`config.mk`:
```
export PLATFORM = ihp-sg13g2
export DESIGN_NAME = id_stage_decoder
export DESIGN_NICKNAME = d
export VERILOG_FILES = /design/src/rtl/id_stage_decoder.sv
export SDC_FILE = /design/constraint.sdc
export NUM_CORES = 1
export LEC_CHECK = 0
export ABC_CLOCK_PERIOD_IN_PS = 1850
export BUFFER_PORTS_ARGS = -buffer_cell sg13g2_buf_4
export CORE_ASPECT_RATIO = 0.7
export CORE_MARGIN = 18
export CORE_UTILIZATION = 35
export DETAILED_ROUTE_END_ITERATION = 16
export PLACE_DENSITY = 0.62
export SETUP_SLACK_MARGIN = 0.05
export SYNTH_ARGS = -nofsm -noshare
export SYNTH_HDL_FRONTEND = slang
export SYNTH_SLANG_ARGS = --single-unit
```
`constraint.sdc`:
```
create_clock -name clk -period 1.85 [get_ports clk]
set_clock_uncertainty 0.1 [all_clocks]
set_input_delay 0.0925 -clock clk [delete_from_list [all_inputs] [get_ports clk]]
set_output_delay 0.0925 -clock clk [all_outputs]
set_load 0.02 [all_outputs]
```
`src/rtl/id_stage_decoder.sv`:
```
// RV32I decode stage: combinational field split registered behind a 2-entry skid buffer.
// Optional macro RV32M_EN makes the OP/func7=0000001 (M extension) encodings legal.
module id_stage_decoder #(
    parameter int XLEN    = 32,
    parameter int RADDR_W = 5
) (
    input  logic               clk,
    input  logic               rst,
    input  logic               flush,
    input  logic               in_valid,
    output logic               in_ready,
    input  logic [31:0]        in_inst,
    input  logic [XLEN-1:0]    in_pc,
    output logic               out_valid,
    input  logic               out_ready,
    output logic [XLEN-1:0]    imm,
    output logic [RADDR_W-1:0] rs1,
    output logic [RADDR_W-1:0] rs2,
    output logic [RADDR_W-1:0] rd,
    output logic [2:0]         func3,
    output logic [6:0]         func7,
    output logic [6:0]         opcode,
    output logic [XLEN-1:0]    out_pc,
    output logic               illegal
);
    localparam logic [6:0] OP_LUI    = 7'b0110111;
    localparam logic [6:0] OP_AUIPC  = 7'b0010111;
    localparam logic [6:0] OP_JAL    = 7'b1101111;
    localparam logic [6:0] OP_JALR   = 7'b1100111;
    localparam logic [6:0] OP_BRANCH = 7'b1100011;
    localparam logic [6:0] OP_LOAD   = 7'b0000011;
    localparam logic [6:0] OP_STORE  = 7'b0100011;
    localparam logic [6:0] OP_IMM    = 7'b0010011;
    localparam logic [6:0] OP_OP     = 7'b0110011;

    typedef struct packed {
        logic [XLEN-1:0]    imm;
        logic [RADDR_W-1:0] rs1;
        logic [RADDR_W-1:0] rs2;
        logic [RADDR_W-1:0] rd;
        logic [2:0]         func3;
        logic [6:0]         func7;
        logic [6:0]         opcode;
        logic [XLEN-1:0]    pc;
        logic               illegal;
    } dec_t;

    dec_t               dec, main_q, skid_q;
    logic               main_v, skid_v;
    logic signed [31:0] imm32;
    logic               use_rs1, use_rs2, use_rd, keep_f7, known, bad;
    logic [6:0]         op, f7;
    logic [2:0]         f3;

    always_comb begin
        op      = in_inst[6:0];
        f3      = in_inst[14:12];
        f7      = in_inst[31:25];
        imm32   = '0;
        use_rs1 = 1'b0;
        use_rs2 = 1'b0;
        use_rd  = 1'b0;
        keep_f7 = 1'b0;
        known   = 1'b1;
        bad     = 1'b0;
        case (op)
            OP_LUI, OP_AUIPC: begin
                imm32  = {in_inst[31:12], 12'b0};
                use_rd = 1'b1;
            end
            OP_JAL: begin
                imm32  = {{11{in_inst[31]}}, in_inst[31], in_inst[19:12], in_inst[20],
                          in_inst[30:21], 1'b0};
                use_rd = 1'b1;
            end
            OP_JALR: begin
                imm32   = {{20{in_inst[31]}}, in_inst[31:20]};
                use_rs1 = 1'b1;
                use_rd  = 1'b1;
                bad     = (f3 != 3'b000);
            end
            OP_BRANCH: begin
                imm32   = {{19{in_inst[31]}}, in_inst[31], in_inst[7], in_inst[30:25],
                           in_inst[11:8], 1'b0};
                use_rs1 = 1'b1;
                use_rs2 = 1'b1;
                bad     = (f3[2:1] == 2'b01);
            end
            OP_LOAD: begin
                imm32   = {{20{in_inst[31]}}, in_inst[31:20]};
                use_rs1 = 1'b1;
                use_rd  = 1'b1;
                bad     = (f3 == 3'b011) || (f3[2:1] == 2'b11);
            end
            OP_STORE: begin
                imm32   = {{20{in_inst[31]}}, in_inst[31:25], in_inst[11:7]};
                use_rs1 = 1'b1;
                use_rs2 = 1'b1;
                bad     = (f3 >= 3'b011);
            end
            OP_IMM: begin
                imm32   = {{20{in_inst[31]}}, in_inst[31:20]};
                use_rs1 = 1'b1;
                use_rd  = 1'b1;
                // shifts: func7 qualifies shamt; only srai may use 0100000
                if (f3[1:0] == 2'b01) begin
                    keep_f7 = 1'b1;
                    bad     = f3[2] ? !(f7 == 7'b0000000 || f7 == 7'b0100000)
                                    : (f7 != 7'b0000000);
                end
            end
            OP_OP: begin
                use_rs1 = 1'b1;
                use_rs2 = 1'b1;
                use_rd  = 1'b1;
                keep_f7 = 1'b1;
                case (f7)
                    7'b0000000: bad = 1'b0;
                    7'b0100000: bad = !(f3 == 3'b000 || f3 == 3'b101);
`ifdef RV32M_EN
                    7'b0000001: bad = 1'b0;
`else
                    7'b0000001: bad = 1'b1;
`endif
                    default:    bad = 1'b1;
                endcase
            end
            default: known = 1'b0;
        endcase

        dec         = '0;
        dec.imm     = XLEN'(imm32);
        dec.rs1     = use_rs1 ? RADDR_W'(in_inst[19:15]) : '0;
        dec.rs2     = use_rs2 ? RADDR_W'(in_inst[24:20]) : '0;
        dec.rd      = use_rd  ? RADDR_W'(in_inst[11:7])  : '0;
        dec.func3   = use_rs1 ? f3 : 3'b000;
        dec.func7   = keep_f7 ? f7 : 7'b0000000;
        dec.opcode  = op;
        dec.pc      = in_pc;
        dec.illegal = !known || bad || (in_inst[1:0] != 2'b11);
    end

    // skid_v implies main_v; an occupied skid is the only thing that stalls IF
    always_ff @(posedge clk) begin
        if (rst) begin
            main_v <= 1'b0;
            skid_v <= 1'b0;
            main_q <= '0;
            skid_q <= '0;
        end else if (flush) begin
            main_v <= 1'b0;
            skid_v <= 1'b0;
        end else if (skid_v) begin
            if (out_ready) begin
                main_q <= skid_q;
                skid_v <= 1'b0;
            end
        end else if (!main_v || out_ready) begin
            main_v <= in_valid;
            if (in_valid) main_q <= dec;
        end else if (in_valid) begin
            skid_v <= 1'b1;
            skid_q <= dec;
        end
    end

    assign in_ready  = !skid_v;
    assign out_valid = main_v;
    assign imm       = main_q.imm;
    assign rs1       = main_q.rs1;
    assign rs2       = main_q.rs2;
    assign rd        = main_q.rd;
    assign func3     = main_q.func3;
    assign func7     = main_q.func7;
    assign opcode    = main_q.opcode;
    assign out_pc    = main_q.pc;
    assign illegal   = main_q.illegal;
endmodule

```
After elaboration in Yosys (flattened, before gate mapping)
Index checks and enable logic that the tools add are counted.
Widths: inputs -> output; s select.
{ "totals": {"elab_cells": 92, "out_inout_bits": 99, "ramBits": 0, "mem_bits_ro": 0, "regBits": 196, "memories": 0, "input_bits": 69, "latchBits": 0} }
{ "classes": {"bitwise_logic": 3, "order_cmp": 1, "n_mul": 0, "n_eq_ne": 17, "n_mux": 24, "n_shift": 0, "n_addsub": 0, "n_div": 0, "n_reduce_logical": 27} }
{ "ops": {"columns": ["cell", "count"], "rows": [
  ["$mux 97", 4],
  ["$pmux 32 s5", 1],
  ["$eq 7x6->1 const B", 4],
  ["$eq 7x7->1 const B", 3],
  ["$mux 5", 3],
  ["$eq 7x5->1 const B", 2],
  ["$mux 1", 11],
  ["$reduce_or 9->1", 1],
  ["$reduce_and 4->1", 2],
  ["$eq 7x2->1 const B", 1],
  ["$logic_not 7->1", 1],
  ["$mux 7", 1],
  ["$reduce_bool 7->1", 1],
  ["$reduce_or 7->1", 1],
  ["$logic_or 1x1->1", 6],
  ["$pmux 1 s6", 1],
  ["$reduce_or 3->1", 2],
  ["$reduce_or 6->1", 1],
  ["$logic_not 1->1", 5],
  ["$eq 2x1->1 const B", 2],
  ["$ne 2x2->1 const B", 2],
  ["$pmux 1 s2", 2],
  ["$reduce_bool 2->1", 2],
  ["$reduce_or 2->1", 2],
  ["other kinds (9)", 11]
]} }

Longest topological paths before layout
Gate-level depths: netlist (run 1).
{ "depth": {"depth_word": 11, "ltp_mapped": 9, "mapped_depth_nobuf": 5} }

Least setup slack after synthesis (run 1)
No wires, ideal clock.
{ "synth_path": {"path_type": "flip-flop to flip-flop", "from": "register main_v (netlist: out_valid)", "to": "register main_q (netlist bit func3[2])", "path_slack_ns": 0.635, "synth_period_minus_slack_ns": 1.215, "t_arrival_ns": 0.991, "stages_incl_launch_ff": 8, "n_path_buf": 3, "path_cell_list": "dfrbpq_1 -> or2_1 -> a221oi_1 -> buf_1 -> buf_8 -> buf_2 -> o21ai_1 -> a21oi_1"} }
{ "synth_via": {"elab_chain_cells": 4} }
{ "synth_lines": {"columns": ["element", "line", "rtl"], "rows": [
  ["start, declared", "49", "logic main_v, skid_v;"],
  ["start signal, assigned", "159", "main_v <= in_valid;"],
  ["$logic_not 1->1", "158", "end else if (!main_v || out_ready) begin"],
  ["$logic_or 1x1->1", "158", null],
  ["$reduce_bool 2->1 (no line)", null, null],
  ["$reduce_and 4->1 (no line)", null, null],
  ["end signal, assigned", "155", "main_q <= skid_q;"],
  ["end, declared", "48", "dec_t dec, main_q, skid_q;"]
]} }
No other way between the ends.
A chain may end at the register's enable or synchronous reset.

Worst setup path after layout (run 1)
{ "layout_path": {"from": "register skid_v", "to": "register skid_q[22] in the netlist's numbering"} }
{ "layout_via": {"elab_chain_cells": 2} }
{ "layout_lines": {"columns": ["element", "line", "rtl"], "rows": [
  ["start, declared", "49", null],
  ["start signal, assigned", "147", "skid_v <= 1'b0;"],
  ["start signal, assigned", "152", "skid_v <= 1'b0;"],
  ["start signal, assigned", "156", "skid_v <= 1'b0;"],
  ["$not 1->1 (no line)", null, null],
  ["$reduce_and 4->1 (no line)", null, null],
  ["end signal, assigned", "149", "skid_q <= '0;"],
  ["end signal, assigned", "163", "skid_q <= dec;"],
  ["end, declared", "48", null]
]} }
No other way between the ends.

==> impl_metrics.json, run 1 <==
{
  "critPathRequiredTime_ps": 2010,
  "hold_violations": 0,
  "vias_per_cell": 5.718,
  "area_delta_synth_final_pct": 37.66,
  "ys_ff_latch": 196,
  "die_area_um2": 67970,
  "endpoint_kind": "flip-flop",
  "clock-root-buffer": "buf_8",
  "path_cells": "nand2b_1 > nor3_1 > and2_2 > buf_2 > buf_1 > nand2_1 > a21oi_1 > dlygate4sd3_1",
  "syn_area_um2": 17590,
  "drive_above_1_share_pct": 15.21,
  "netlist_instances": 1065,
  "cts_sinks": 196,
  "utilization_pct": 48.91,
  "drt_iter0_drc": 408,
  "cellLeakagePower_uw": 1.735,
  "fp.coreArea_um2": 49520,
  "antenna_found_initial": 0,
  "r2r-start": "skid_v",
  "worstSetupPathType": "flip-flop to flip-flop",
  "final_area_um2": 24220,
  "ys_types": 33,
  "wl_per_cell_um": 27.80,
  "pin_count": 168,
  "via_count": 9058,
  "drv_cap": 0,
  "first_pass_iters": 4,
  "arrival_ps": 1850,
  "first_global_vias": 9486,
  "r2r_cells": 8,
  "grt_first_pass_wirelength_um": 67130,
  "ir_drop_v": 0.007508,
  "yosys_warnings": 1,
  "finalCriticalPeriod_ps": 1693,
  "power.density_nw_per_um2": 439.0,
  "hold_path_end": "skid_q[15]",
  "cts_buffers": 49,
  "cts_tree": "done",
  "ys.flop_type": "dfrbpq_1",
  "hp-class": "input port to flip-flop",
  "crit_path_max_fanout": 8,
  "antenna_cells": 0,
  "gp_congestion": 0.5207,
  "hp-start": "in_pc[14]",
  "max_stage_delay_ps": 370,
  "die_w_um": 304.0,
  "die_h_um": 223.6,
  "drv_fanout": 1,
  "grtUsageTotal_pct": 8.431,
  "finalCritPeriodShare_pct": 91.50,
  "max_freq_mhz": 590.8,
  "relSlewSlack_pct": 87.48,
  "nets": 1651,
  "drtAntennaViolNets": 0,
  "clockBufferDepth": 3,
  "rr_endpoint": "skid_q[22]",
  "hpwl_um": 34160,
  "finalSetupViolCount": 0,
  "reg2reg_slack_ps": 160,
  "fin_ws_ps": 157.3,
  "seqCellArea_um2": 9602,
  "finalSetupTns_ps": 0,
  "syn_avg_cell_area_um2": 16.52,
  "violations": "max-fanout violations",
  "layout_common_cells": "dfrbpq_1, tiehi, buf_4",
  "worstMarginPinSlew_ps": 314.0,
  "grt_overflow": 0,
  "dpl_cell_area_um2": 21500,
  "clk_pin_slew_ps": 30,
  "wirelength_um": 44040,
  "route.detailed.drc": 0,
  "fillers": 2860,
  "status": "finished with violations",
  "grt_setup_unrepaired": "false",
  "clk_latency_ps": 380,
  "hold_path_depth": 4,
  "rows": 49,
  "cts.htree.levels": 5,
  "slew_viol_final": 0,
  "dpl_worst_slack_ps": 248.6,
  "cpMaxStageDelayCell": "dlygate4sd3_1",
  "multi_input_comb_area_um2": 6916,
  "ys_seq_area_share_pct": 54.58,
  "grt_max_degree": 17,
  "start_util_pct": 35.53,
  "crit_path_start_kind": "flip-flop",
  "port_buffers": 167,
  "num_tap_cells": 0
}
## what timing repair did
item                                    in CTS  in global routing
endpoints found under the hold margin      188                  0
hold buffers                                72                  0
endpoints found under the setup margin       0                  2
setup buffers                                0                  2
gates resized for setup                      0                  2
## Yosys cell counts, types with 10 or more instances
| master | instances | area share [%] |
|---|---|---|
| buf_1 | 69 | 2.8 |
| nor3_1 | 43 | 2.2 |
| nand4_1 | 10 | 0.62 |
| a22oi_1 | 29 | 1.8 |
| a221oi_1 | 24 | 2.0 |
| dfrbpq_1 | 196 | 55 |
| o21ai_1 | 118 | 6.1 |
| nor2_1 | 86 | 3.5 |
| nand3_1 | 41 | 2.1 |
| a21oi_1 | 152 | 7.8 |
| buf_2 | 36 | 1.9 |
| mux2_1 | 37 | 3.8 |
| nand2_1 | 166 | 6.8 |
## layer usage
layer | routed length, um | GRT usage (%) | vias to the layer above
Metal1 | - | - | 4702
Metal2 | 21470 | 18.55 | 4185
Metal3 | 21820 | 15.39 | 163
Metal4 | 738 | 0.03755 | 8
Metal5 | 12 | 0 | -
## metrics by stage
stage | power (uW) | cells | hold WS [ps]
detailed placement | 6671 | 1457 | 154.4
global route | 10940 | 1584 | 148.0
finish | 10630 | 1584 | 175.1
CTS | 10680 | 1582 | 136.8
floorplan | 6328 | 1260 | 51.22
global placement | 6663 | 1457 | 149.4
## registers in the layout (all words and copies together), names as in the netlist
signal and cells:
imm 32, out_valid 1, rs1 5, skid_v 1
rs2 5, func7 7, func3 3, opcode 7
rd 5, skid_q 97, out_pc 32, illegal 1
## worst max-delay path: cells and delay by family (launching register included)
| family | cells | cell delay, ps |
|---|---|---|
| AOI/OAI and AO/OA | 1 | 60 |
| buffers and inverters | 3 | 630 |
| DFF | 1 | 220 |
| and+or+nand+nor | 4 | 570 |
## final cells by class
cell class                      instances  area share, %
Sequential cell                       196          39.64
Multi-Input combinational cell        744          28.56
Timing Repair Buffer                  385          19.39
Clock buffer                           49          6.210
Tie cell                              196          5.873
Inverter                               10         0.2397
Clock inverter                          4        0.08989
## worst max path at each step
stage,startpoint,endpoint,slack (ps)
2_1_floorplan,out_valid,func3[2],640
3_3_place_gp,skid_v,out_pc[28],300
3_5_place_dp,skid_v,rs2[2],250
4_1_cts,skid_v,skid_q[22],80
5_1_grt,skid_v,skid_q[24],20
6_report,skid_v,skid_q[22],160
## power breakdown
| part | switching (uW) | internal [uW] |
|---|---|---|
| clock network | 1340 | 2570 |
| registers | 48.3 | 5880 |
| logic | 433 | 359 |
| total | 1820 | 8810 |
## logic make-up (layout without fill, tap and decap cells)
family / after synthesis / in the layout / synth area share (%)
and+or+nand+nor: 382 / 382 / 17.60
AOI/OAI and AO/OA: 325 / 325 / 17.86
DFF: 196 / 196 / 54.58
buffers and inverters: 124 / 448 / 6.105
muxes: 37 / 37 / 3.816
other: 1 / 196 / 0.04125
Power figures use the tool's default switching activity.
==> run 2: changes to the inputs <==
Settings changed: RECOVER_POWER from default to 50.
==> impl_metrics.json, run 2 (synthesis gave the netlist of run 1 again) <==
{
  "hpwl_um": 34160,
  "r2r_cells": 8,
  "drt_iter0_drc": 469,
  "rows": 49,
  "nets": 1651,
  "violations": "max-fanout violations",
  "grt_setup_unrepaired": "false",
  "via_count": 9050,
  "clkPwrFrac_pct": 37.0,
  "drv_fanout": 1,
  "clk_pin_slew_ps": 30,
  "metal3WireLength_um": 21840,
  "highest_layer": "Metal5",
  "endpoint_kind": "flip-flop",
  "wirelength_um": 44090,
  "die_w_um": 304.0,
  "port_buffers": 167,
  "cts.htree.levels": 5,
  "worstMarginPinSlew_ps": 292.9,
  "path_delay_family": "buffers and inverters",
  "first_pass_iters": 4,
  "final_area_um2": 23490,
  "hold_violations": 0,
  "drtAntennaViolNets": 0,
  "p_int_uw": 8750,
  "wl_metal2_um": 21630,
  "clk_latency_ps": 380,
  "wl_per_cell_um": 27.83,
  "regMostFlops": "skid_q",
  "crit_path_start_kind": "flip-flop",
  "wl_metal4_um": 592,
  "cpMaxStageDelayCell": "dlygate4sd3_1",
  "drv_cap": 0,
  "finalCriticalPeriod_ps": 1697,
  "grtUsageTotal_pct": 8.431,
  "crit_path_max_fanout": 8,
  "finalCritPeriodShare_pct": 91.74,
  "area_delta_synth_final_pct": 33.54,
  "clock-root-buffer": "buf_8",
  "hold_path_depth": 4,
  "fin_cells": 1584,
  "start_util_pct": 35.53,
  "layout_common_cells": "buf_1, dfrbpq_1, tiehi",
  "cts_buffers": 49,
  "hp-class": "input port to flip-flop",
  "finalSetupTns_ps": 0,
  "critPathBufInv": 3,
  "drive_above_1_share_pct": 8.902,
  "first_global_vias": 9486,
  "antenna_found_initial": 0,
  "arrival_ps": 1860,
  "critPathRequiredTime_ps": 2010,
  "slew_viol_final": 0,
  "path_cells": "nand2b_1 > nor3_1 > and2_2 > buf_2 > buf_1 > nand2_1 > a21oi_1 > dlygate4sd3_1",
  "max_freq_mhz": 589.2,
  "swShare_pct": 17.15,
  "power_frac_comb_pct": 6.9,
  "power_switching_uw": 1812,
  "finalSetupViolCount": 0,
  "vias_per_cell": 5.713,
  "cts_sinks": 196,
  "relSlewSlack_pct": 88.32,
  "die_area_um2": 67970,
  "cts_tree": "done",
  "fp.coreArea_um2": 49520,
  "antenna_cells": 0,
  "grt_overflow": 0,
  "die_h_um": 223.6,
  "max_stage_delay_ps": 370,
  "dpl_cell_area_um2": 21500,
  "gp_congestion": 0.5207,
  "ir_drop_v": 0.007121,
  "pin_count": 168,
  "largest_reg_flops": 97,
  "worstSetupPathType": "flip-flop to flip-flop",
  "grt_first_pass_wirelength_um": 67130,
  "cellLeakagePower_uw": 1.752,
  "placed_cells": 1457,
  "p_seq_share_pct": 56.1,
  "num_tap_cells": 0,
  "grt_max_degree": 17,
  "power.density_nw_per_um2": 449.6,
  "route.detailed.drc": 0,
  "status": "finished with violations",
  "clockBufferDepth": 3,
  "worst-path-stages": 8,
  "final_common_cell": "buf_1"
}
## run 2: path summary, 6_finish.rpt
kind | start | end | slack [ps]
max | skid_v | skid_q[22] | 150
min | in_pc[14] | skid_q[15] | 170
max reg2reg | skid_v | skid_q[22] | 150
min reg2reg | imm[25] | imm[25] | 180
## run 2: metrics by stage
stage | hold slack [ps] | worst slack (ps) | util (%) | total power (uW)
2_1_floorplan | 51.22 | 635.3 | - | 6328
3_3_place_gp | 149.4 | 296.5 | 43.41 | 6663
3_5_place_dp | 154.4 | 248.6 | 43.41 | 6671
4_1_cts | 136.8 | 81.97 | 48.87 | 10680
5_1_grt | 148.0 | 24.78 | 47.44 | 10870
6_report | 174.7 | 152.8 | 47.44 | 10560
## run 2: worst register-to-register path, stage by stage (launching register included)
cell	delay (ps)
dfrbpq_1	220
nand2b_1	130
nor3_1	200
and2_2	180
buf_2	150
buf_1	120
nand2_1	60
a21oi_1	60
dlygate4sd3_1	370
## run 2: layer usage
metal / track usage (%) / up-vias
Metal1: - / 4699
Metal2: 18.55 / 4194
Metal3: 15.39 / 153
Metal4: 0.03755 / 4
Metal5: 0 / -
## run 2: layout make-up
class | instances | area (um^2)
Clock buffer | 49 | 1504
Timing Repair Buffer | 385 | 3970
Tie cell | 196 | 1422
Clock inverter | 4 | 21.77
Multi-Input combinational cell | 744 | 6916
Sequential cell | 196 | 9602
Fill cell | 2934 | 26030
Inverter | 10 | 58.06
## run 2: power by group through the flow
stage	logic (uW)	clock network, uW	registers [uW]
global route	803	4140	5930
finish	730	3910	5920
CTS	789	3970	5930
detailed placement	690	0	5980
global placement	683	0	5980
floorplan	309	0	6020
## run 2: timing repair
item                       in CTS  in global routing
setup endpoints to repair       0                  2
setup buffers                   0                  2
hold buffers                   72                  0
resized for setup               0                  2
hold endpoints to repair      188                  0
